The PDK used here is IHP SG13G2 with a modified .lib file: the timing, capacitance and power values were changed, while the .lef, .gds and wire RC files are unchanged. All results below are for the modified .lib, and differ from what the original PDK gives.

===== config.mk =====
export PLATFORM = ihp-sg13g2
export DESIGN_NAME = stopwatch_datapath
export DESIGN_NICKNAME = d
export VERILOG_FILES = /design/src/rtl/stopwatch_datapath.sv
export SDC_FILE = /design/constraint.sdc
export NUM_CORES = 1
export LEC_CHECK = 0
export BUFFER_PORTS_ARGS = -buffer_cell sg13g2_buf_4
export CAP_MARGIN = 25
export CELL_PAD_IN_SITES_DETAIL_PLACEMENT = 0
export CELL_PAD_IN_SITES_GLOBAL_PLACEMENT = 1
export CORE_AREA = 20 20 108 176
export CTS_BUF_LIST = sg13g2_buf_16
export DETAILED_ROUTE_END_ITERATION = 8
export DIE_AREA = 0 0 128 196
export LIB_FILES = /design/modified/sg13g2_stdcell_typ_1p20V_25C.lib
export PLACE_DENSITY_LB_ADDON = 0.1
export SETUP_SLACK_MARGIN = 0.4
export SYNTH_ARGS = -nofsm -noshare
export SYNTH_HDL_FRONTEND = slang
export SYNTH_SLANG_ARGS = --single-unit
export TNS_END_PERCENT = 30

===== constraint.sdc =====
create_clock -name clk -period 0.8 [get_ports clk]
set_clock_uncertainty 0.05 [all_clocks]
set_input_delay 0.12 -clock clk [delete_from_list [all_inputs] [get_ports clk]]
set_output_delay 0.12 -clock clk [all_outputs]
set_load 0.1 [all_outputs]

===== src/rtl/stopwatch_datapath.sv =====
// Stopwatch timekeeping: tick prescaler plus cascaded cs/s/m/h counters.
// Optional lap snapshot display enabled by defining STOPWATCH_LAP_EN.
module stopwatch_datapath #(
  parameter int CLK_FREQ_HZ = 100_000_000,
  parameter int TICK_HZ     = 100
) (
  input  logic       clk,
  input  logic       reset,
`ifdef STOPWATCH_LAP_EN
  input  logic       i_lap,
`endif
  input  logic       i_run_stop,
  input  logic       i_clear,
  output logic [6:0] o_msec,
  output logic [5:0] o_sec,
  output logic [5:0] o_min,
  output logic [4:0] o_hour,
  output logic       o_tick
);

  localparam int DIV = CLK_FREQ_HZ / TICK_HZ;
  localparam int TW  = (DIV < 2) ? 1 : $clog2(DIV);
  localparam logic [TW-1:0] TC_MAX = TW'(DIV - 1);

  if (DIV < 2 || (CLK_FREQ_HZ % TICK_HZ) != 0) begin : g_bad_div
    $error("stopwatch_datapath: DIV must be >= 2 and exact");
  end

  logic [TW-1:0] r_tick_cnt;
  logic [6:0]    r_msec;
  logic [5:0]    r_sec;
  logic [5:0]    r_min;
  logic [4:0]    r_hour;
  logic          r_tick;

  logic [TW-1:0] w_tick_nxt;
  logic [6:0]    w_msec_nxt;
  logic [5:0]    w_sec_nxt;
  logic [5:0]    w_min_nxt;
  logic [4:0]    w_hour_nxt;
  logic          w_pulse;
  logic          w_c_ms;
  logic          w_c_s;
  logic          w_c_m;

  // Next live state: clear beats run; carries ripple within one edge.
  always_comb begin
    w_tick_nxt = r_tick_cnt;
    w_msec_nxt = r_msec;
    w_sec_nxt  = r_sec;
    w_min_nxt  = r_min;
    w_hour_nxt = r_hour;
    w_pulse    = 1'b0;
    w_c_ms     = 1'b0;
    w_c_s      = 1'b0;
    w_c_m      = 1'b0;
    if (i_clear) begin
      w_tick_nxt = '0;
      w_msec_nxt = '0;
      w_sec_nxt  = '0;
      w_min_nxt  = '0;
      w_hour_nxt = '0;
    end else if (i_run_stop) begin
      if (r_tick_cnt == TC_MAX) begin
        w_tick_nxt = '0;
        w_pulse    = 1'b1;
        if (r_msec == 7'd99) begin
          w_msec_nxt = '0;
          w_c_ms     = 1'b1;
        end else begin
          w_msec_nxt = r_msec + 7'd1;
        end
        if (w_c_ms) begin
          if (r_sec == 6'd59) begin
            w_sec_nxt = '0;
            w_c_s     = 1'b1;
          end else begin
            w_sec_nxt = r_sec + 6'd1;
          end
        end
        if (w_c_s) begin
          if (r_min == 6'd59) begin
            w_min_nxt = '0;
            w_c_m     = 1'b1;
          end else begin
            w_min_nxt = r_min + 6'd1;
          end
        end
        if (w_c_m) begin
          if (r_hour == 5'd23) begin
            w_hour_nxt = '0;
          end else begin
            w_hour_nxt = r_hour + 5'd1;
          end
        end
      end else begin
        w_tick_nxt = r_tick_cnt + TW'(1);
      end
    end
  end

  // Live prescaler, counters and tick pulse.
  always_ff @(posedge clk or posedge reset) begin
    if (reset) begin
      r_tick_cnt <= '0;
      r_msec     <= '0;
      r_sec      <= '0;
      r_min      <= '0;
      r_hour     <= '0;
      r_tick     <= 1'b0;
    end else begin
      r_tick_cnt <= w_tick_nxt;
      r_msec     <= w_msec_nxt;
      r_sec      <= w_sec_nxt;
      r_min      <= w_min_nxt;
      r_hour     <= w_hour_nxt;
      r_tick     <= w_pulse;
    end
  end

  assign o_tick = r_tick;

`ifdef STOPWATCH_LAP_EN
  logic       r_hold;
  logic [6:0] r_s_msec;
  logic [5:0] r_s_sec;
  logic [5:0] r_s_min;
  logic [4:0] r_s_hour;
  logic [6:0] r_o_msec;
  logic [5:0] r_o_sec;
  logic [5:0] r_o_min;
  logic [4:0] r_o_hour;
  logic       w_hold_nxt;
  logic       w_take;

  // Lap toggle; clear forces live display and wins over a lap pulse.
  always_comb begin
    w_hold_nxt = r_hold;
    if (i_clear) begin
      w_hold_nxt = 1'b0;
    end else if (i_lap) begin
      w_hold_nxt = ~r_hold;
    end
    w_take = w_hold_nxt & ~r_hold;
  end

  // Snapshot captures post-update live values on entering hold.
  always_ff @(posedge clk or posedge reset) begin
    if (reset) begin
      r_hold   <= 1'b0;
      r_s_msec <= '0;
      r_s_sec  <= '0;
      r_s_min  <= '0;
      r_s_hour <= '0;
    end else begin
      r_hold <= w_hold_nxt;
      if (i_clear) begin
        r_s_msec <= '0;
        r_s_sec  <= '0;
        r_s_min  <= '0;
        r_s_hour <= '0;
      end else if (w_take) begin
        r_s_msec <= w_msec_nxt;
        r_s_sec  <= w_sec_nxt;
        r_s_min  <= w_min_nxt;
        r_s_hour <= w_hour_nxt;
      end
    end
  end

  // Registered display: snapshot while holding, else live.
  always_ff @(posedge clk or posedge reset) begin
    if (reset) begin
      r_o_msec <= '0;
      r_o_sec  <= '0;
      r_o_min  <= '0;
      r_o_hour <= '0;
    end else if (w_hold_nxt && !w_take) begin
      r_o_msec <= r_s_msec;
      r_o_sec  <= r_s_sec;
      r_o_min  <= r_s_min;
      r_o_hour <= r_s_hour;
    end else begin
      r_o_msec <= w_msec_nxt;
      r_o_sec  <= w_sec_nxt;
      r_o_min  <= w_min_nxt;
      r_o_hour <= w_hour_nxt;
    end
  end

  assign o_msec = r_o_msec;
  assign o_sec  = r_o_sec;
  assign o_min  = r_o_min;
  assign o_hour = r_o_hour;
`else
  assign o_msec = r_msec;
  assign o_sec  = r_sec;
  assign o_min  = r_min;
  assign o_hour = r_hour;
`endif

endmodule


===== ihp-sg13g2_excerpts/config.mk =====
# From ihp-sg13g2/config.mk (excerpt)
# The design's config.mk overrides what is set with ?=.
export DONT_USE_CELLS += \
sg13g2_lgcp_1 \
sg13g2_sighold \
sg13g2_slgcp_1 \
sg13g2_dfrbp_2
export IO_PLACER_V ?= Metal2
export IO_PLACER_H ?= Metal3
export MIN_ROUTING_LAYER    ?= Metal2
export MAX_ROUTING_LAYER    ?= Metal5

===== ihp-sg13g2_excerpts/tech.lef =====
# From ihp-sg13g2/lef/sg13g2_tech.lef (excerpt)
LAYER Metal1
  TYPE ROUTING ;
  DIRECTION HORIZONTAL ;
  PITCH 0.42 ;
  WIDTH 0.16 ;
END Metal1
LAYER Metal2
  TYPE ROUTING ;
  DIRECTION VERTICAL ;
  PITCH 0.48 ;
  WIDTH 0.20 ;
END Metal2
LAYER Metal3
  TYPE ROUTING ;
  DIRECTION HORIZONTAL ;
  PITCH 0.42 ;
  WIDTH 0.20 ;
END Metal3
LAYER Metal4
  TYPE ROUTING ;
  DIRECTION VERTICAL ;
  PITCH 0.48 ;
  WIDTH 0.20 ;
END Metal4
LAYER Metal5
  TYPE ROUTING ;
  DIRECTION HORIZONTAL ;
  PITCH 0.42 ;
  WIDTH 0.20 ;
END Metal5
# From ihp-sg13g2/lef/sg13g2_stdcell.lef (excerpt)
SITE CoreSite
  CLASS CORE ;
  SIZE 0.48 BY 3.78 ;
END CoreSite

===== ihp-sg13g2_excerpts/setRC.tcl =====
# From ihp-sg13g2/setRC.tcl (excerpt)
# Resistance in kohm and capacitance in pF, per um of wire. Final timing uses extracted values instead.
set_layer_rc -layer Metal2 -resistance 2.53519E-03 -capacitance 1.69121E-04
set_layer_rc -layer Metal3 -resistance 1.54329E-03 -capacitance 1.82832E-04
set_layer_rc -layer Metal4 -resistance 6.31424E-04 -capacitance 1.66454E-04
set_layer_rc -layer Metal5 -resistance 6.84051E-04 -capacitance 8.57431E-05
set_wire_rc -signal -resistance 2.07259E-03 -capacitance 1.73072E-04
set_wire_rc -clock -resistance 2.48603E-03 -capacitance 1.44812E-04

===== ihp-sg13g2_excerpts/modified/cells.lib =====
/* Modified .lib (not the original IHP SG13G2 values) */
/* An excerpt, not the whole library; the values are the modified ones that the flow read. It holds,
   for a selection of cell families, the type with the most instances after synthesis of the first
   run. Some cells of the worst setup path after layout of the first run are included. Some of that
   path's arcs have their delay table, with only the index points near the path's slews and loads.
   Further tables are examples, with their first few index points only. Everything else is left out.
   */
/* /design/modified/sg13g2_stdcell_typ_1p20V_25C.lib (modified) */
library (sg13g2_stdcell_typ_1p20V_25C) {
  delay_model : table_lookup;
  capacitive_load_unit (1,pf);
  leakage_power_unit : "1pW";
  time_unit : "1ns";
  voltage_unit : "1V";
  input_threshold_pct_fall : 50;
  input_threshold_pct_rise : 50;
  nom_voltage : 1.2;
  output_threshold_pct_fall : 50;
  output_threshold_pct_rise : 50;
  slew_lower_threshold_pct_fall : 20;
  slew_lower_threshold_pct_rise : 20;
  slew_upper_threshold_pct_fall : 80;
  slew_upper_threshold_pct_rise : 80;
  power_lut_template (POWER_7x7ds1) {
    variable_1 : input_transition_time;
    variable_2 : total_output_net_capacitance;
  }
  lu_table_template (TIMING_DELAY_7x7ds1) {
    variable_1 : input_net_transition;
    variable_2 : total_output_net_capacitance;
  }
  power_lut_template (passive_POWER_7x1ds1) {
    variable_1 : input_transition_time;
  }
  cell (sg13g2_a21oi_1) {
    area : 9.072;
    cell_leakage_power : 100.74;
    pin (Y) {
      direction : "output";
      function : "!((A1*A2)+B1)";
      timing () {
        related_pin : "A2";
        timing_sense : negative_unate;
        timing_type : combinational;
        cell_fall (TIMING_DELAY_7x7ds1) {
          index_1 ("0.0186, 0.0966, 0.174");
          index_2 ("0.001, 0.0234");
          values ( \
            "0.0354184, 0.111977", \
            "0.0587454, 0.142222", \
            "0.0740793, 0.168418" \
          );
        }
      }
      internal_power () {
        related_pin : "B1";
        rise_power (POWER_7x7ds1) {
          index_1 ("0.0186, 0.0966, 0.174");
          index_2 ("0.001, 0.0234, 0.039");
          values ( \
            "0.00238116, 0.00285625, 0.00281243", \
            "0.00231805, 0.00259201, 0.00264301", \
            "0.00248156, 0.00251073, 0.00257391" \
          );
        }
      }
    }
    pin (A1) {
      direction : "input";
      capacitance : 0.00220016;
    }
    pin (A2) {
      direction : "input";
      capacitance : 0.00222613;
    }
    pin (B1) {
      direction : "input";
      capacitance : 0.00210115;
    }
  }
  cell (sg13g2_and3_1) {
    area : 12.7008;
    cell_leakage_power : 165.728;
    pin (X) {
      direction : "output";
      function : "(A*B*C)";
      timing () {
        related_pin : "A";
        timing_sense : positive_unate;
        timing_type : combinational;
        cell_rise (TIMING_DELAY_7x7ds1) {
          index_1 ("0.0186, 0.0966");
          index_2 ("0.001, 0.0234");
          values ( \
            "0.0764153, 0.140682", \
            "0.103445, 0.168145" \
          );
        }
      }
    }
    pin (A) {
      direction : "input";
      capacitance : 0.00233286;
    }
    pin (B) {
      direction : "input";
      capacitance : 0.00231326;
    }
    pin (C) {
      direction : "input";
      capacitance : 0.00232068;
    }
  }
  cell (sg13g2_buf_1) {
    area : 7.2576;
    cell_leakage_power : 184.229;
    pin (X) {
      direction : "output";
      function : "A";
    }
    pin (A) {
      direction : "input";
      capacitance : 0.00242183;
    }
  }
  cell (sg13g2_buf_2) {
    area : 9.072;
    pin (X) {
      direction : "output";
      function : "A";
      timing () {
        related_pin : "A";
        timing_sense : positive_unate;
        timing_type : combinational;
        cell_fall (TIMING_DELAY_7x7ds1) {
          index_1 ("0.0186, 0.0966");
          index_2 ("0.001, 0.0468, 0.078");
          values ( \
            "0.0378496, 0.0759922, 0.0977777", \
            "0.0603438, 0.0992924, 0.121131" \
          );
        }
      }
    }
    pin (A) {
      direction : "input";
      capacitance : 0.00280261;
    }
  }
  cell (sg13g2_dfrbpq_1) {
    area : 48.9888;
    cell_leakage_power : 663.671;
    pin (Q) {
      direction : "output";
      function : "IQ";
      timing () {
        related_pin : "CLK";
        timing_sense : non_unate;
        timing_type : rising_edge;
        cell_rise (TIMING_DELAY_7x7ds1) {
          index_1 ("0.0186, 0.0966");
          index_2 ("0.001, 0.0234, 0.039");
          values ( \
            "0.117234, 0.166167, 0.198654", \
            "0.145412, 0.194776, 0.227351" \
          );
        }
      }
    }
    pin (CLK) {
      direction : "input";
      capacitance : 0.00249271;
      internal_power () {
        rise_power (passive_POWER_7x1ds1) {
          index_1 ("0.0186, 0.0966, 0.174");
          values ( \
            "0.0112677, 0.0108737, 0.0109006" \
          );
        }
      }
    }
    pin (D) {
      direction : "input";
      capacitance : 0.00127766;
    }
    pin (RESET_B) {
      direction : "input";
      capacitance : 0.00457799;
    }
    ff (IQ,IQN) {
      clear : "RESET_B'";
      clocked_on : "CLK";
      next_state : "D";
    }
  }
  cell (sg13g2_inv_1) {
    area : 5.4432;
    cell_leakage_power : 113.406;
    pin (Y) {
      direction : "output";
      function : "!(A)";
      timing () {
        related_pin : "A";
        timing_sense : negative_unate;
        timing_type : combinational;
        cell_rise (TIMING_DELAY_7x7ds1) {
          index_1 ("0.0186, 0.0966");
          index_2 ("0.001, 0.0234");
          values ( \
            "0.0152179, 0.0628237", \
            "0.0294767, 0.0942605" \
          );
        }
      }
    }
    pin (A) {
      direction : "input";
      capacitance : 0.00252336;
    }
  }
  cell (sg13g2_mux2_1) {
    area : 18.144;
    cell_leakage_power : 278.363;
    pin (X) {
      direction : "output";
      function : "(!S*A0)+(S*A1)";
      timing () {
        related_pin : "A0";
        timing_sense : positive_unate;
        timing_type : combinational;
        cell_rise (TIMING_DELAY_7x7ds1) {
          index_1 ("0.0186, 0.0966, 0.174");
          index_2 ("0.001, 0.0234, 0.039");
          values ( \
            "0.0660981, 0.125182, 0.16232", \
            "0.0958103, 0.155173, 0.192392", \
            "0.116029, 0.176139, 0.213477" \
          );
        }
      }
    }
    pin (A0) {
      direction : "input";
      capacitance : 0.00247469;
    }
    pin (A1) {
      direction : "input";
      capacitance : 0.0025673;
    }
    pin (S) {
      direction : "input";
      capacitance : 0.00449478;
    }
  }
  cell (sg13g2_nand3_1) {
    area : 9.072;
    pin (Y) {
      direction : "output";
      function : "!(A*B*C)";
      timing () {
        related_pin : "A";
        timing_sense : negative_unate;
        timing_type : combinational;
        cell_fall (TIMING_DELAY_7x7ds1) {
          index_1 ("0.0186, 0.0966");
          index_2 ("0.001, 0.0234");
          values ( \
            "0.0259185, 0.106343", \
            "0.0409582, 0.128078" \
          );
        }
      }
    }
    pin (A) {
      direction : "input";
      capacitance : 0.00215983;
    }
    pin (B) {
      direction : "input";
      capacitance : 0.00225712;
    }
    pin (C) {
      direction : "input";
      capacitance : 0.00223438;
    }
  }
  cell (sg13g2_nand4_1) {
    area : 10.8864;
    cell_leakage_power : 86.0775;
    pin (Y) {
      direction : "output";
      function : "!(A*B*C*D)";
      internal_power () {
        related_pin : "D";
        rise_power (POWER_7x7ds1) {
          index_1 ("0.0186, 0.0966, 0.174");
          index_2 ("0.001, 0.0234, 0.039");
          values ( \
            "0.0021097, 0.00207582, 0.0020734", \
            "0.00192694, 0.00200062, 0.00195452", \
            "0.00194739, 0.0019503, 0.00197318" \
          );
        }
      }
    }
    pin (A) {
      direction : "input";
      capacitance : 0.00215327;
    }
    pin (B) {
      direction : "input";
      capacitance : 0.00225775;
    }
    pin (C) {
      direction : "input";
      capacitance : 0.0022718;
    }
    pin (D) {
      direction : "input";
      capacitance : 0.00224951;
    }
  }
  cell (sg13g2_nor2_1) {
    area : 7.2576;
    cell_leakage_power : 137.653;
    pin (Y) {
      direction : "output";
      function : "!(A+B)";
    }
    pin (A) {
      direction : "input";
      capacitance : 0.00331434;
    }
    pin (B) {
      direction : "input";
      capacitance : 0.00318178;
    }
  }
  cell (sg13g2_nor4_2) {
    area : 21.7728;
    pin (Y) {
      direction : "output";
      function : "!(A+B+C+D)";
      timing () {
        related_pin : "D";
        timing_sense : negative_unate;
        timing_type : combinational;
        cell_rise (TIMING_DELAY_7x7ds1) {
          index_1 ("0.0186, 0.0966");
          index_2 ("0.001, 0.0468");
          values ( \
            "0.0348689, 0.190352", \
            "0.0484608, 0.204697" \
          );
        }
      }
    }
    pin (A) {
      direction : "input";
      capacitance : 0.00627718;
    }
    pin (B) {
      direction : "input";
      capacitance : 0.0062317;
    }
    pin (C) {
      direction : "input";
      capacitance : 0.00618255;
    }
    pin (D) {
      direction : "input";
      capacitance : 0.00603203;
    }
  }
  cell (sg13g2_o21ai_1) {
    area : 9.072;
    cell_leakage_power : 116.509;
    pin (Y) {
      direction : "output";
      function : "!((A1+A2)*B1)";
      timing () {
        related_pin : "A1";
        timing_sense : negative_unate;
        timing_type : combinational;
        cell_rise (TIMING_DELAY_7x7ds1) {
          index_1 ("0.0186, 0.0966, 0.174");
          index_2 ("0.001, 0.0234, 0.039");
          values ( \
            "0.0380997, 0.127467, 0.188661", \
            "0.0543485, 0.145938, 0.207293", \
            "0.0649139, 0.161746, 0.223325" \
          );
        }
      }
    }
    pin (A1) {
      direction : "input";
      capacitance : 0.00279839;
    }
    pin (A2) {
      direction : "input";
      capacitance : 0.0027727;
    }
    pin (B1) {
      direction : "input";
      capacitance : 0.00266399;
    }
  }
  cell (sg13g2_or3_1) {
    area : 12.7008;
    cell_leakage_power : 149.965;
    pin (X) {
      direction : "output";
      function : "(A+B+C)";
      timing () {
        related_pin : "A";
        timing_sense : positive_unate;
        timing_type : combinational;
        cell_rise (TIMING_DELAY_7x7ds1) {
          index_1 ("0.0186, 0.0966, 0.174");
          index_2 ("0.001, 0.0234, 0.039");
          values ( \
            "0.0329238, 0.0674205, 0.0897126", \
            "0.0537754, 0.0884733, 0.110745", \
            "0.0679519, 0.103207, 0.125459" \
          );
        }
      }
    }
    pin (A) {
      direction : "input";
      capacitance : 0.00228292;
    }
    pin (B) {
      direction : "input";
      capacitance : 0.00222431;
    }
    pin (C) {
      direction : "input";
      capacitance : 0.00211471;
    }
  }
  cell (sg13g2_xor2_1) {
    area : 14.5152;
    cell_leakage_power : 203.299;
    pin (X) {
      direction : "output";
      function : "(A^B)";
      timing () {
        related_pin : "A";
        timing_sense : non_unate;
        timing_type : combinational;
        cell_rise (TIMING_DELAY_7x7ds1) {
          index_1 ("0.0186, 0.0966");
          index_2 ("0.001, 0.0234, 0.039");
          values ( \
            "0.0405211, 0.13156, 0.193913", \
            "0.0602643, 0.154399, 0.216955" \
          );
        }
      }
    }
    pin (A) {
      direction : "input";
      capacitance : 0.00563036;
    }
    pin (B) {
      direction : "input";
      capacitance : 0.0050329;
    }
  }
}

The following results are with the modified .lib, not the original.
**Use of the excerpt's cells after synthesis of the first run**

Cells by type:

| cell | number | area of all instances (um2) |
|---|---|---|
| dfrbpq_1 | 45 | 2204.5 |
| a21oi_1 | 27 | 244.9 |
| nand4_1 | 23 | 250.4 |
| nor2_1 | 23 | 166.9 |
| nand3_1 | 18 | 163.3 |
| o21ai_1 | 18 | 163.3 |
| inv_1 | 15 | 81.6 |
| buf_1 | 12 | 87.1 |
| xor2_1 | 11 | 159.7 |
| or3_1 | 10 | 127.0 |
| and3_1 | 9 | 114.3 |
| mux2_1 | 2 | 36.3 |
| nor4_2 | 1 | 21.8 |
| buf_2 | 1 | 9.1 |
| other types (15) | 72 | 738.5 |
| total | 287 | 4568.7 |

**Slew, load and delay along the final worst setup path of the first run**

Loads are pin plus wire capacitance. Wire resistance can move a delay away from a plain table lookup.

- Kind: reg-to-reg
- Clock arrival at the launching flip-flop: 0.0964 ns

Arc by arc:

| cell | arc | edges | wire delay to the input (ns) | slew at the input (ns) | fanout | output load (pF) | cell delay (ns) | output arrival (ns) |
|---|---|---|---|---|---|---|---|---|
| dfrbpq_1 | CLK -> Q | rise -> rise | 0.0000 | 0.0132 | 2 | 0.0104 | 0.1357 | 0.2322 |
| buf_2 | A -> X | rise -> rise | 0.0000 | 0.0386 | 2 | 0.0059 | 0.0454 | 0.2776 |
| nand4_1 | A -> Y | rise -> fall | 0.0000 | 0.0154 | 1 | 0.0048 | 0.0510 | 0.3287 |
| buf_2 | A -> X | fall -> fall | 0.0000 | 0.0533 | 2 | 0.0131 | 0.0580 | 0.3867 |
| nor4_2 | D -> Y | fall -> rise | 0.0002 | 0.0205 | 2 | 0.0075 | 0.0572 | 0.4442 |
| nand3_1 | A -> Y | rise -> fall | 0.0001 | 0.0686 | 2 | 0.0103 | 0.0708 | 0.5150 |
| buf_4 | A -> X | fall -> fall | 0.0001 | 0.0651 | 5 | 0.0233 | 0.0621 | 0.5773 |
| buf_2 | A -> X | fall -> fall | 0.0000 | 0.0204 | 2 | 0.0076 | 0.0439 | 0.6212 |
| o21ai_1 | A1 -> Y | fall -> rise | 0.0001 | 0.0154 | 1 | 0.0067 | 0.0601 | 0.6813 |
| a21oi_1 | A2 -> Y | rise -> fall | 0.0001 | 0.0564 | 1 | 0.0024 | 0.0517 | 0.7331 |

- Data arrival time: 0.7331 ns
- Data required time: 0.7584 ns
- Path slack: 0.0253 ns

The following results are with the modified .lib, not the original.
==> results of run 1 <==
-- through the flow --
| step | hold WS, ns | power (mW) | utilization | worst slack, ns | instance area (sq um) |
|---|---|---|---|---|---|
| 2_1_floorplan | 0.138 | 3.24 | - | -0.0910 | 4620 |
| 3_3_place_gp | 0.152 | 3.31 | 0.423 | -0.0202 | 5620 |
| 3_5_place_dp | 0.155 | 3.31 | 0.423 | -0.0232 | 5620 |
| 4_1_cts | 0.0636 | 5.44 | 0.484 | 0.0287 | 6430 |
| 5_1_grt | 0.0675 | 5.54 | 0.527 | -0.0331 | 7000 |
| 6_report | 0.0747 | 5.40 | 0.527 | 0.0253 | 7000 |
-- worst max-delay path, delay by kind of cell (launching register included) --
kind | cells | cell delay (ns)
buffers and inverters | 4 | 0.21
AND/OR/NAND/NOR | 3 | 0.18
flip-flops | 1 | 0.14
AO/OA/AOI/OAI | 2 | 0.11
-- final timing paths --
kind | startpoint | end | slack [ns] | depth (start not counted)
min in group asynchronous | reset | r_tick_cnt[13] | 0.12 | 2
hold reg to reg | r_tick_cnt[5] | r_tick_cnt[5] | 0.17 | 2
max in group asynchronous | reset | o_hour[3] | 0.41 | 4
hold / removal | i_clear | o_hour[3] | 0.07 | 2
setup / recovery | r_tick_cnt[16] | o_min[3] | 0.03 | 9
setup reg to reg | r_tick_cnt[16] | o_min[3] | 0.03 | 9
-- flip-flops by register name, summed over array words and instances (netlist names) --
name        count
o_sec           6
o_min           6
o_msec          7
o_hour          5
o_tick          1
r_tick_cnt     20
-- power groups by stage --
stage	clock, mW	combinational [mW]	sequential, mW
global route	2.22	0.173	3.15
CTS	2.14	0.151	3.15
floorplan	0	0.0636	3.18
detailed placement	0	0.147	3.16
finish	2.09	0.157	3.15
global placement	0	0.146	3.16
-- logic make-up (layout without fill, tap and decap cells) --
kind of cell	after synthesis	count (layout)
multiplexers	2	2
XOR/XNOR	16	16
buffers and inverters	28	171
AO/OA/AOI/OAI	49	49
flip-flops	45	45
AND/OR/NAND/NOR	147	147
-- layout make-up --
type / count / area, sq um
clock buffers: 9 / 408
clock inverters: 7 / 38.1
fillers: 767 / 6280
inverters: 15 / 94.3
multi-input cells: 214 / 2340
flip-flops and latches: 45 / 2250
repair buffers: 140 / 1870
-- cells in the final DEF, fill, tap and decap left out, types with 7 or more instances in the layout --
master / netlist / routed
and2_1: 8 / 8
inv_1: 15 / 21
nor2_1: 23 / 22
nand4_1: 23 / 23
and3_1: 9 / 7
nand2_1: 17 / 15
buf_8: 0 / 22
dfrbpq_2: 0 / 24
a21oi_2: 0 / 15
nor2b_1: 8 / 7
dfrbpq_1: 45 / 21
buf_2: 1 / 21
buf_1: 12 / 68
nand3_1: 18 / 18
buf_4: 0 / 21
buf_16: 0 / 17
or3_1: 10 / 10
o21ai_1: 18 / 18
xor2_1: 11 / 11
or4_1: 7 / 7
a21oi_1: 27 / 12
-- timing repair --
action | in CTS | in global routing
setup buffers | 26 | 3
resized for setup | 22 | 76
pin swaps | 38 | 45
endpoints found under the setup margin | 78 | 82
-- routing by layer --
metal | vias up | wire, um
Metal3 | 22 | 3850
Metal2 | 1108 | 6740
Metal5 | - | 0
Metal1 | 1344 | -
Metal4 | 0 | 202
==> key figures, run 1 <==
Setup path
  – Crit path max-delay cell type: dfrbpq_1
  – Worst path required time: 0.76 ns
  – WS Path Type: flip-flop to flip-flop
  – Worst EP arrival: roughly 0.73 ns
  – Max FO, Critical Path: 5
  – Crit path launch type: flip-flop
  – Worst Setup End Kind: flip-flop
  – Crit-path max cell delay: 0.14 ns
  – CP dominant cell by count: buf_2
  – Crit-path cells: buf_2 > nand4_1 > buf_2 > nor4_2 > nand3_1 > buf_4 > buf_2 > o21ai_1 > a21oi_1

CTS
  – CTS tree: built
  – H-tree Lvls: 3
  – Root buffer cell: buf_16
  – Clock Pin Slew Worst Setup and Hold Paths: 0.01 ns
  – Cts bufs inserted: 9
  – Clock Tree Buf Depth: 2
  – Hold Buf Count CTS: 0
  – Sink Count: 45
  – Insertion delay to the later sink of the worst-skew pair: 0.10 ns

Synthesis
  – Post-synthesis xor/xnor area fraction: 0.0508
  – Yosys top cell area share: 0.483
  – Top FF cell, synth: dfrbpq_1
  – Gate Count Post-Synth: 287
  – Syn Area/Cell: ~16 sq um
  – Synth top area cells: dfrbpq_1 (48%), nand4_1 (5.5%), a21oi_1 (5.4%)
  – Post-Syn Nets: 291
  – Post-synth cell types: 29
  – Seq/Total Area, Yosys: 0.483
  – Top cells by count, synth: dfrbpq_1 (45), a21oi_1 (27), nand4_1 (23), nor2_1 (23)
  – Synth Cell Area: 4570 sq um
  – Synth area leader: dfrbpq_1
  – Compound-Gate Fraction of Synth Area: 0.101
  – Synth Warn #: 1
  – Largest family of logic cells by synthesized area: simple AND/OR/NAND/NOR gates
  – Multiplexer share of the synthesized area: 0.00794
  – Count leader, synth: dfrbpq_1
  – Synth Register Bits: 45
  – Simple logic cell fraction of the synthesized area: 0.319

Power and ir drop
  – Switching Share: 0.155
  – Power density over the cells: 771 nW/um^2
  – Maximum vdd ir drop: 5.90 mV
  – Net switching power figure: 0.834 mW
  – P_leak: 569 nW
  – Int Pwr: 4.56 mW
  – Logic pwr share: 0.029
  – Part of the power in registers: 0.584
  – Clock Power Share: 0.387

Run
  – Max-cap viol count: 0

Finish
  – Ant diodes: 0
  – Nets: 429
  – Post-route insts no fill: 430
  – Share of layout cells above drive strength 1: 0.319
  – Area grow syn2layout: 53.2%

Timing
  – Slew @ Worst Pin: 0.139 ns
  – Final setup vio count: 0
  – Max-fanout violation count: 0
  – Slew HR: 0.945
  – Unrepaired setup endpoints after global routing: true
  – Fin crit share: 0.968
  – Final hold violation count: 0
  – Fin crit period: 0.775 ns
  – Achievable Freq: 1.29 GHz
  – Setup TNS: 0 ns
  – Final max-slew violation count: 0

Die
  – Starting Density: 0.344
  – Die width: 128 um
  – Rows: 40
  – # Taps: 0
  – I/O pins: 29
  – Core area: 13300 sq um
  – Die area: between 20000 and 30000 sq um
  – Die H: 196 um

Routing
  – DRT Wirelength: 10800 um
  – DRT antenna net count: 0
  – 1st-iter DRT viols: 103
  – Routed WL per cell: 25.1 um
  – Detailed Routing Iterations Pass 1: 4
  – Via count: 2474
  – Post-route DRC: 0
  – Vias per cell: 5.75

Placement
  – # port buffers: 28
  – Routability Congestion: 0.476
  – Post-DP HPWL: 7880 um
  – Placed Cells: 385

Global routing
  – Grt Metal4 use: 0
  – GR Util Metal3: 0.0788
  – Initial antenna violation count: 0
  – Largest net degree at the start of global routing: 9
  – Tot GR Track Use: 0.0606
  – Most used routing layer: Metal2
  – Total grt overflow: 0
  – First-pass GRT wire length: 16800 um
  – Metal2 Use GR: 0.173
  – Vias in the first global route: 2589

Run status
  – Status: finished, final reports clean

Worst hold path
  – Hold Path Class: primary input to flip-flop
Power figures use the tool's default switching activity.
==> inputs of run 2 (changes only) <==
--- a/config.mk
+++ b/config.mk
@@ -5,12 +5,13 @@
 export SDC_FILE = /design/constraint.sdc
 export NUM_CORES = 1
 export LEC_CHECK = 0
+export ABC_CLOCK_PERIOD_IN_PS = 800
 export BUFFER_PORTS_ARGS = -buffer_cell sg13g2_buf_4
 export CAP_MARGIN = 25
 export CELL_PAD_IN_SITES_DETAIL_PLACEMENT = 0
 export CELL_PAD_IN_SITES_GLOBAL_PLACEMENT = 1
 export CORE_AREA = 20 20 108 176
-export CTS_BUF_LIST = sg13g2_buf_16
+export CTS_BUF_LIST = sg13g2_buf_2
 export DETAILED_ROUTE_END_ITERATION = 8
 export DIE_AREA = 0 0 128 196
 export LIB_FILES = /design/modified/sg13g2_stdcell_typ_1p20V_25C.lib
The following results are with the modified .lib, not the original.
==> key figures, run 2 (synthesized netlist as in run 1, its figures left out) <==
CTS
  – H-tree Lvls: 3 (unchanged)
  – Cts bufs inserted: 9 (unchanged)
  – Clock Pin Slew Worst Setup and Hold Paths: 0.04 ns (+0.03 ns)
  – Sink Count: 45 (unchanged)
  – Root buffer cell: buf_2
  – CTS tree: built
  – Clock Tree Buf Depth: 2 (unchanged)
  – Insertion delay to the later sink of the worst-skew pair: 0.16 ns (+0.06 ns)

Global routing
  – Initial antenna violation count: 0 (unchanged)
  – Tot GR Track Use: 0.0612 (+0.000567)
  – Total grt overflow: 0 (unchanged)
  – Vias in the first global route: 2612 (+0.89%)
  – First-pass GRT wire length: 17000 um (+0.94%)
  – GR Util Metal3: 0.0793 (+0.000435)
  – Metal2 Use GR: 0.175 (+0.00200)
  – Most used routing layer: Metal2
  – Largest net degree at the start of global routing: 9 (unchanged)
  – Grt Metal4 use: 0 (unchanged)

Power and ir drop
  – Total power: 3.99 mW (-26%)
  – Maximum vdd ir drop: 6.29 mV (+6.6%)
  – P_leak: 576 nW (+1.1%)
  – Power density over the cells: 592 nW/um^2 (-23%)

Setup path
  – Worst path required time: 0.82 ns (+0.06 ns)
  – Crit-path cells: and4_1 > a21o_1 > nand4_1 > buf_2 > or4_1 > a21oi_2
  – Critical R2R Launch: o_min[4]
  – Max FO, Critical Path: 4 (-1)
  – WS Path Type: flip-flop to flip-flop
  – Crit-path max cell delay: 0.16 ns (+0.02 ns)
  – Worst Setup End Kind: flip-flop
  – Crit path max-delay cell type: dfrbpq_2
  – Critical Path Source: o_min[4]
  – Worst EP arrival: 0.82 ns (+0.09 ns)
  – Crit path launch type: flip-flop

Die
  – Die H: 196 um (unchanged)
  – Core area: 13300 sq um (unchanged)
  – Rows: 40 (unchanged)
  – Die area: 25100 sq um (unchanged)
  – Starting Density: 0.344 (unchanged)
  – Die width: 128 um (unchanged)
  – I/O pins: 29 (unchanged)
  – # Taps: 0 (unchanged)

Routing
  – Via count: 2507 (+1.3%)
  – Post-route DRC: 0 (unchanged)
  – Vias per cell: 5.72 (-0.52%)
  – DRT antenna net count: 0 (unchanged)
  – 1st-iter DRT viols: 106 (+2.9%)
  – Routed WL per cell: 24.7 um (-1.4%)
  – DRT Wirelength: 10800 um (+0.44%)
  – Detailed Routing Iterations Pass 1: 4 (unchanged)

Placement
  – Post-DP HPWL: 7880 um (unchanged)
  – # port buffers: 28 (unchanged)
  – Pre-CTS setup slack: -0.0232 ns (unchanged)
  – Routability Congestion: 0.476 (unchanged)

Timing
  – Fin crit period: 0.795 ns (+0.0207 ns)
  – Unrepaired setup endpoints after global routing: true
  – Max-fanout violation count: 0 (unchanged)
  – Slew @ Worst Pin: 0.138 ns (-0.00131 ns)
  – Slew HR: 0.945 (about the same)
  – Fin crit share: 0.994 (+0.0259)
  – Final max-slew violation count: 0 (unchanged)
  – Achievable Freq: 1.26 GHz (-2.6%)
  – Final hold violation count: 0 (unchanged)
  – Setup slack after layout: 0.00462 ns (-0.0207 ns)
  – Final setup vio count: 0 (unchanged)

Finish
  – Most common cell after layout, fill and taps aside: buf_1
  – Share of layout cells above drive strength 1: 0.311 (-0.00810)
  – Top reg by flops: r_tick_cnt
  – Nets: 437 (+1.9%)
  – Commonest cells after routing, fill and taps aside: buf_1 (77), buf_2 (30), dfrbpq_2 (25)
  – Ant diodes: 0 (unchanged)
  – Max FFs per register: 20 (unchanged)
  – Area grow syn2layout: 47.5%

Worst hold path
  – Hold Path Class: primary input to flip-flop
  – HP Start: i_clear

Run
  – Max-cap viol count: 0 (unchanged)

Run status
  – Status: finished, final reports clean
run 2: cell count changes in the layout (fill, tap and decap cells not counted), sizes merged:
| cell | previous run | this run |
|---|---|---|
| buf | 149 | 157 |
run 2: critical path, delay by kind of cell (launching register included):
family / cells / cell delay, ns
buf+inv: 1 / 0.06
flops: 1 / 0.16
compound gates: 2 / 0.14
simple gates: 3 / 0.30
run 2: power by group:
group / total, mW / switching [mW] / internal (mW)
Sequential: 3.12 / 0.00423 / 3.12
Combinational: 0.154 / 0.108 / 0.0454
Clock: 0.708 / 0.497 / 0.210
run 2: worst paths after layout:
kind	end	slack, ns	cells past startpoint
max in group asynchronous	o_hour[3]	0.44	4
worst max register to register	o_hour[3]	0.005	6
worst max-delay path	o_hour[3]	0.005	6
worst min register to register	o_msec[5]	0.17	2
min in group asynchronous	r_tick_cnt[12]	0.05	2
worst min-delay path	o_hour[3]	0.01	2
run 2: stage by stage:
stage / utilization / TNS [ns] / hold slack [ns] / cells / instance area [sq um]
2_1_floorplan: - / -0.463 / 0.138 / 287 / 4620
4_1_cts: 0.461 / 0 / -0.00105 / 432 / 6120
3_5_place_dp: 0.423 / -0.106 / 0.155 / 385 / 5620
6_report: 0.507 / 0 / 0.0104 / 438 / 6740
5_1_grt: 0.507 / -0.503 / -0.0156 / 438 / 6740
3_3_place_gp: 0.423 / -0.117 / 0.152 / 385 / 5620
run 2: area by class of cell:
class	count	area [sq um]
clock inverter	7	38.1
sequential	45	2250
clock buffer	9	81.6
multi-input combinational	214	2330
inverter	15	94.3
fill	786	6540
timing repair buffer	148	1940
run 2: metal layers:
metal,wire length (um),vias up
Metal3,3870,25
Metal4,83,2
Metal2,6880,1124
Metal1,-,1356
Metal5,12,-
run 2: timing repair:
item                                   in CTS  in global routing
setup endpoints to repair                  70                 70
setup buffers                              31                  6
resized for setup                          27                 73
pin swaps                                  38                 33
endpoints found under the hold margin       1                  3
==> inputs of run 3 (changes only) <==
--- a/config.mk
+++ b/config.mk
@@ -15,7 +15,7 @@
 export DETAILED_ROUTE_END_ITERATION = 8
 export DIE_AREA = 0 0 128 196
 export LIB_FILES = /design/modified/sg13g2_stdcell_typ_1p20V_25C.lib
-export PLACE_DENSITY_LB_ADDON = 0.1
+export PLACE_DENSITY = 0.67
 export SETUP_SLACK_MARGIN = 0.4
 export SYNTH_ARGS = -nofsm -noshare
 export SYNTH_HDL_FRONTEND = slang
The following results are with the modified .lib, not the original.
==> key figures, run 3 (synthesized netlist as in run 1, its figures left out) <==
Run status
  – Status: finished, final reports clean

Finish
  – Top reg by flops: r_tick_cnt
  – Most common cell after layout, fill and taps aside: buf_1
  – Fill cells: 792 (+0.76%)
  – Area grow syn2layout: 41.5%
  – Ant diodes: 0 (unchanged)
  – Nets: 426 (-2.5%)
  – Commonest cells after routing, fill and taps aside: buf_1 (68), buf_2 (33), buf_4 (29)
  – Max FFs per register: 20 (unchanged)
  – Share of layout cells above drive strength 1: 0.317 (+0.00640)
  – Final core occ: 0.487 (-0.0206)

Timing
  – Slew HR: 0.935 (-0.00984)
  – Final setup vio count: 0 (unchanged)
  – Max-fanout violation count: 0 (unchanged)
  – Final hold violation count: 0 (unchanged)
  – Setup TNS: 0 ns (unchanged)
  – Final max-slew violation count: 0 (unchanged)
  – Unrepaired setup endpoints after global routing: true
  – Fin crit share: 0.987 (-0.00682)
  – Slew @ Worst Pin: 0.162 ns (+0.0247 ns)
  – Achievable Freq: 1.27 GHz (+0.69%)
  – Fin crit period: 0.790 ns (-0.00545 ns)

Die
  – Rows: 40 (unchanged)
  – I/O pins: 29 (unchanged)
  – Die H: 196 um (unchanged)
  – Starting Density: 0.344 (unchanged)
  – # Taps: 0 (unchanged)
  – Core area: 13300 sq um (unchanged)
  – Die width: 128 um (unchanged)
  – Die area: 25100 sq um (unchanged)

Routing
  – DRT Wirelength: 10500 um (-3.6%)
  – Post-route DRC: 0 (unchanged)
  – WL Metal4: 403 um (+390%)
  – Metal3 WL: 3750 um (-3.0%)
  – Wire length on Metal2: 6300 um (-8.4%)
  – Detailed Routing Iterations Pass 1: 4 (unchanged)
  – Vias per cell: 5.88 (+2.7%)
  – Via count: 2504 (-0.12%)
  – 1st-iter DRT viols: 106 (unchanged)
  – DRT antenna net count: 0 (unchanged)
  – Routed WL per cell: 24.5 um (-0.86%)

Power and ir drop
  – Power density over the cells: 618 nW/um^2 (+4.4%)
  – P_leak: 583 nW (+1.4%)
  – Maximum vdd ir drop: 3.65 mV (-42%)

Setup path
  – Crit path launch type: flip-flop
  – Max FO, Critical Path: 5 (+1)
  – WS Path Type: flip-flop to flip-flop
  – Worst EP arrival: 0.81 ns (about the same)
  – Worst path required time: 0.82 ns (about the same)
  – Worst Setup End Kind: flip-flop

Global routing
  – Largest net degree at the start of global routing: 9 (unchanged)
  – Tot GR Track Use: 0.0583 (-0.00287)
  – First-pass GRT wire length: 16000 um (-5.8%)
  – Initial antenna violation count: 0 (unchanged)
  – Vias in the first global route: 2370 (-9.3%)
  – Total grt overflow: 0 (unchanged)

CTS
  – Hold Buf Count CTS: 0
  – Sink Count: 45 (unchanged)
  – Clock Tree Buf Depth: 2 (unchanged)
  – Cts bufs inserted: 9 (unchanged)
  – Clock Pin Slew Worst Setup and Hold Paths: 0.05 ns (about the same)
  – Insertion delay to the later sink of the worst-skew pair: 0.16 ns (about the same)
  – H-tree Lvls: 3 (unchanged)
  – Root buffer cell: buf_2
  – CTS tree: built

Worst hold path
  – Hold Path Class: primary input to async pin

Placement
  – Post-DP HPWL: 8040 um (+2.0%)
  – Routability Congestion: 0.479 (+0.78%)
  – # port buffers: 28 (unchanged)

Run
  – Max-cap viol count: 0 (unchanged)
==> run 3: cell count changes in the layout (fill, tap and decap cells not counted), sizes merged <==
cell  previous run  this run
inv             22        21
buf            157       146
==> run 3: worst paths after layout <==
kind,endpoint,slack (ns),cells past startpoint,start
setup / recovery,o_hour[0],0.01,7,r_tick_cnt[4]
hold / removal,r_tick_cnt[6],0.05,2,reset
setup reg to reg,o_hour[0],0.01,7,r_tick_cnt[4]
hold reg to reg,r_tick_cnt[5],0.16,2,r_tick_cnt[5]
max in group asynchronous,o_msec[1],0.47,3,reset
min in group clk,o_min[0],0.09,3,i_clear
==> run 3: what timing repair did <==
action                                  in CTS  in global routing
setup buffers                                9                 11
pin swaps                                   30                 28
gates resized for setup                     24                 56
endpoints found under the setup margin      70                 70
==> run 3: cell type report <==
cell class,instances,area (sq um),share of cell area
clock buffers,9,81.6,0.0126
flip-flops and latches,45,2250,0.348
repair buffers,137,1660,0.257
inverters,15,94.3,0.0146
multi-input cells,214,2340,0.362
clock inverters,6,32.7,0.00505
==> run 3: power breakdown <==
part	total, mW	switching, mW	internal (mW)
combinational	0.170	0.110	0.0597
sequential	3.13	0.00495	3.12
clock	0.697	0.490	0.206
==> run 3: per-layer routing <==
layer   track usage  vias to the layer above  part of all wire
Metal5            0                        -                 0
Metal2        0.167                     1110              0.60
Metal1            -                     1335                 -
Metal3       0.0753                       59              0.36
Metal4            0                        0             0.039
==> run 3: through the flow <==
| step | std cells | hold slack [ns] | setup WS, ns | cell area [sq um] | power (mW) |
|---|---|---|---|---|---|
| after CTS | 415 | 0.0399 | 0.0178 | 5970 | 3.99 |
| final | 426 | 0.0518 | 0.0101 | 6460 | 3.99 |
| after global routing | 426 | 0.0190 | -0.0433 | 6460 | 4.13 |
| after detailed placement | 391 | 0.156 | -0.0203 | 5670 | 3.31 |
| after global placement | 391 | 0.148 | -0.00801 | 5670 | 3.31 |
| after floorplan | 287 | 0.138 | -0.0910 | 4620 | 3.24 |
==> run 3: critical path, stage by stage, from the launching register on <==
cell and delay (ns):
dfrbpq_1 0.14, and2_1 0.08, and4_1 0.12, nand4_1 0.08, buf_4 0.06, buf_8 0.04
or3_1 0.08, a21oi_2 0.04
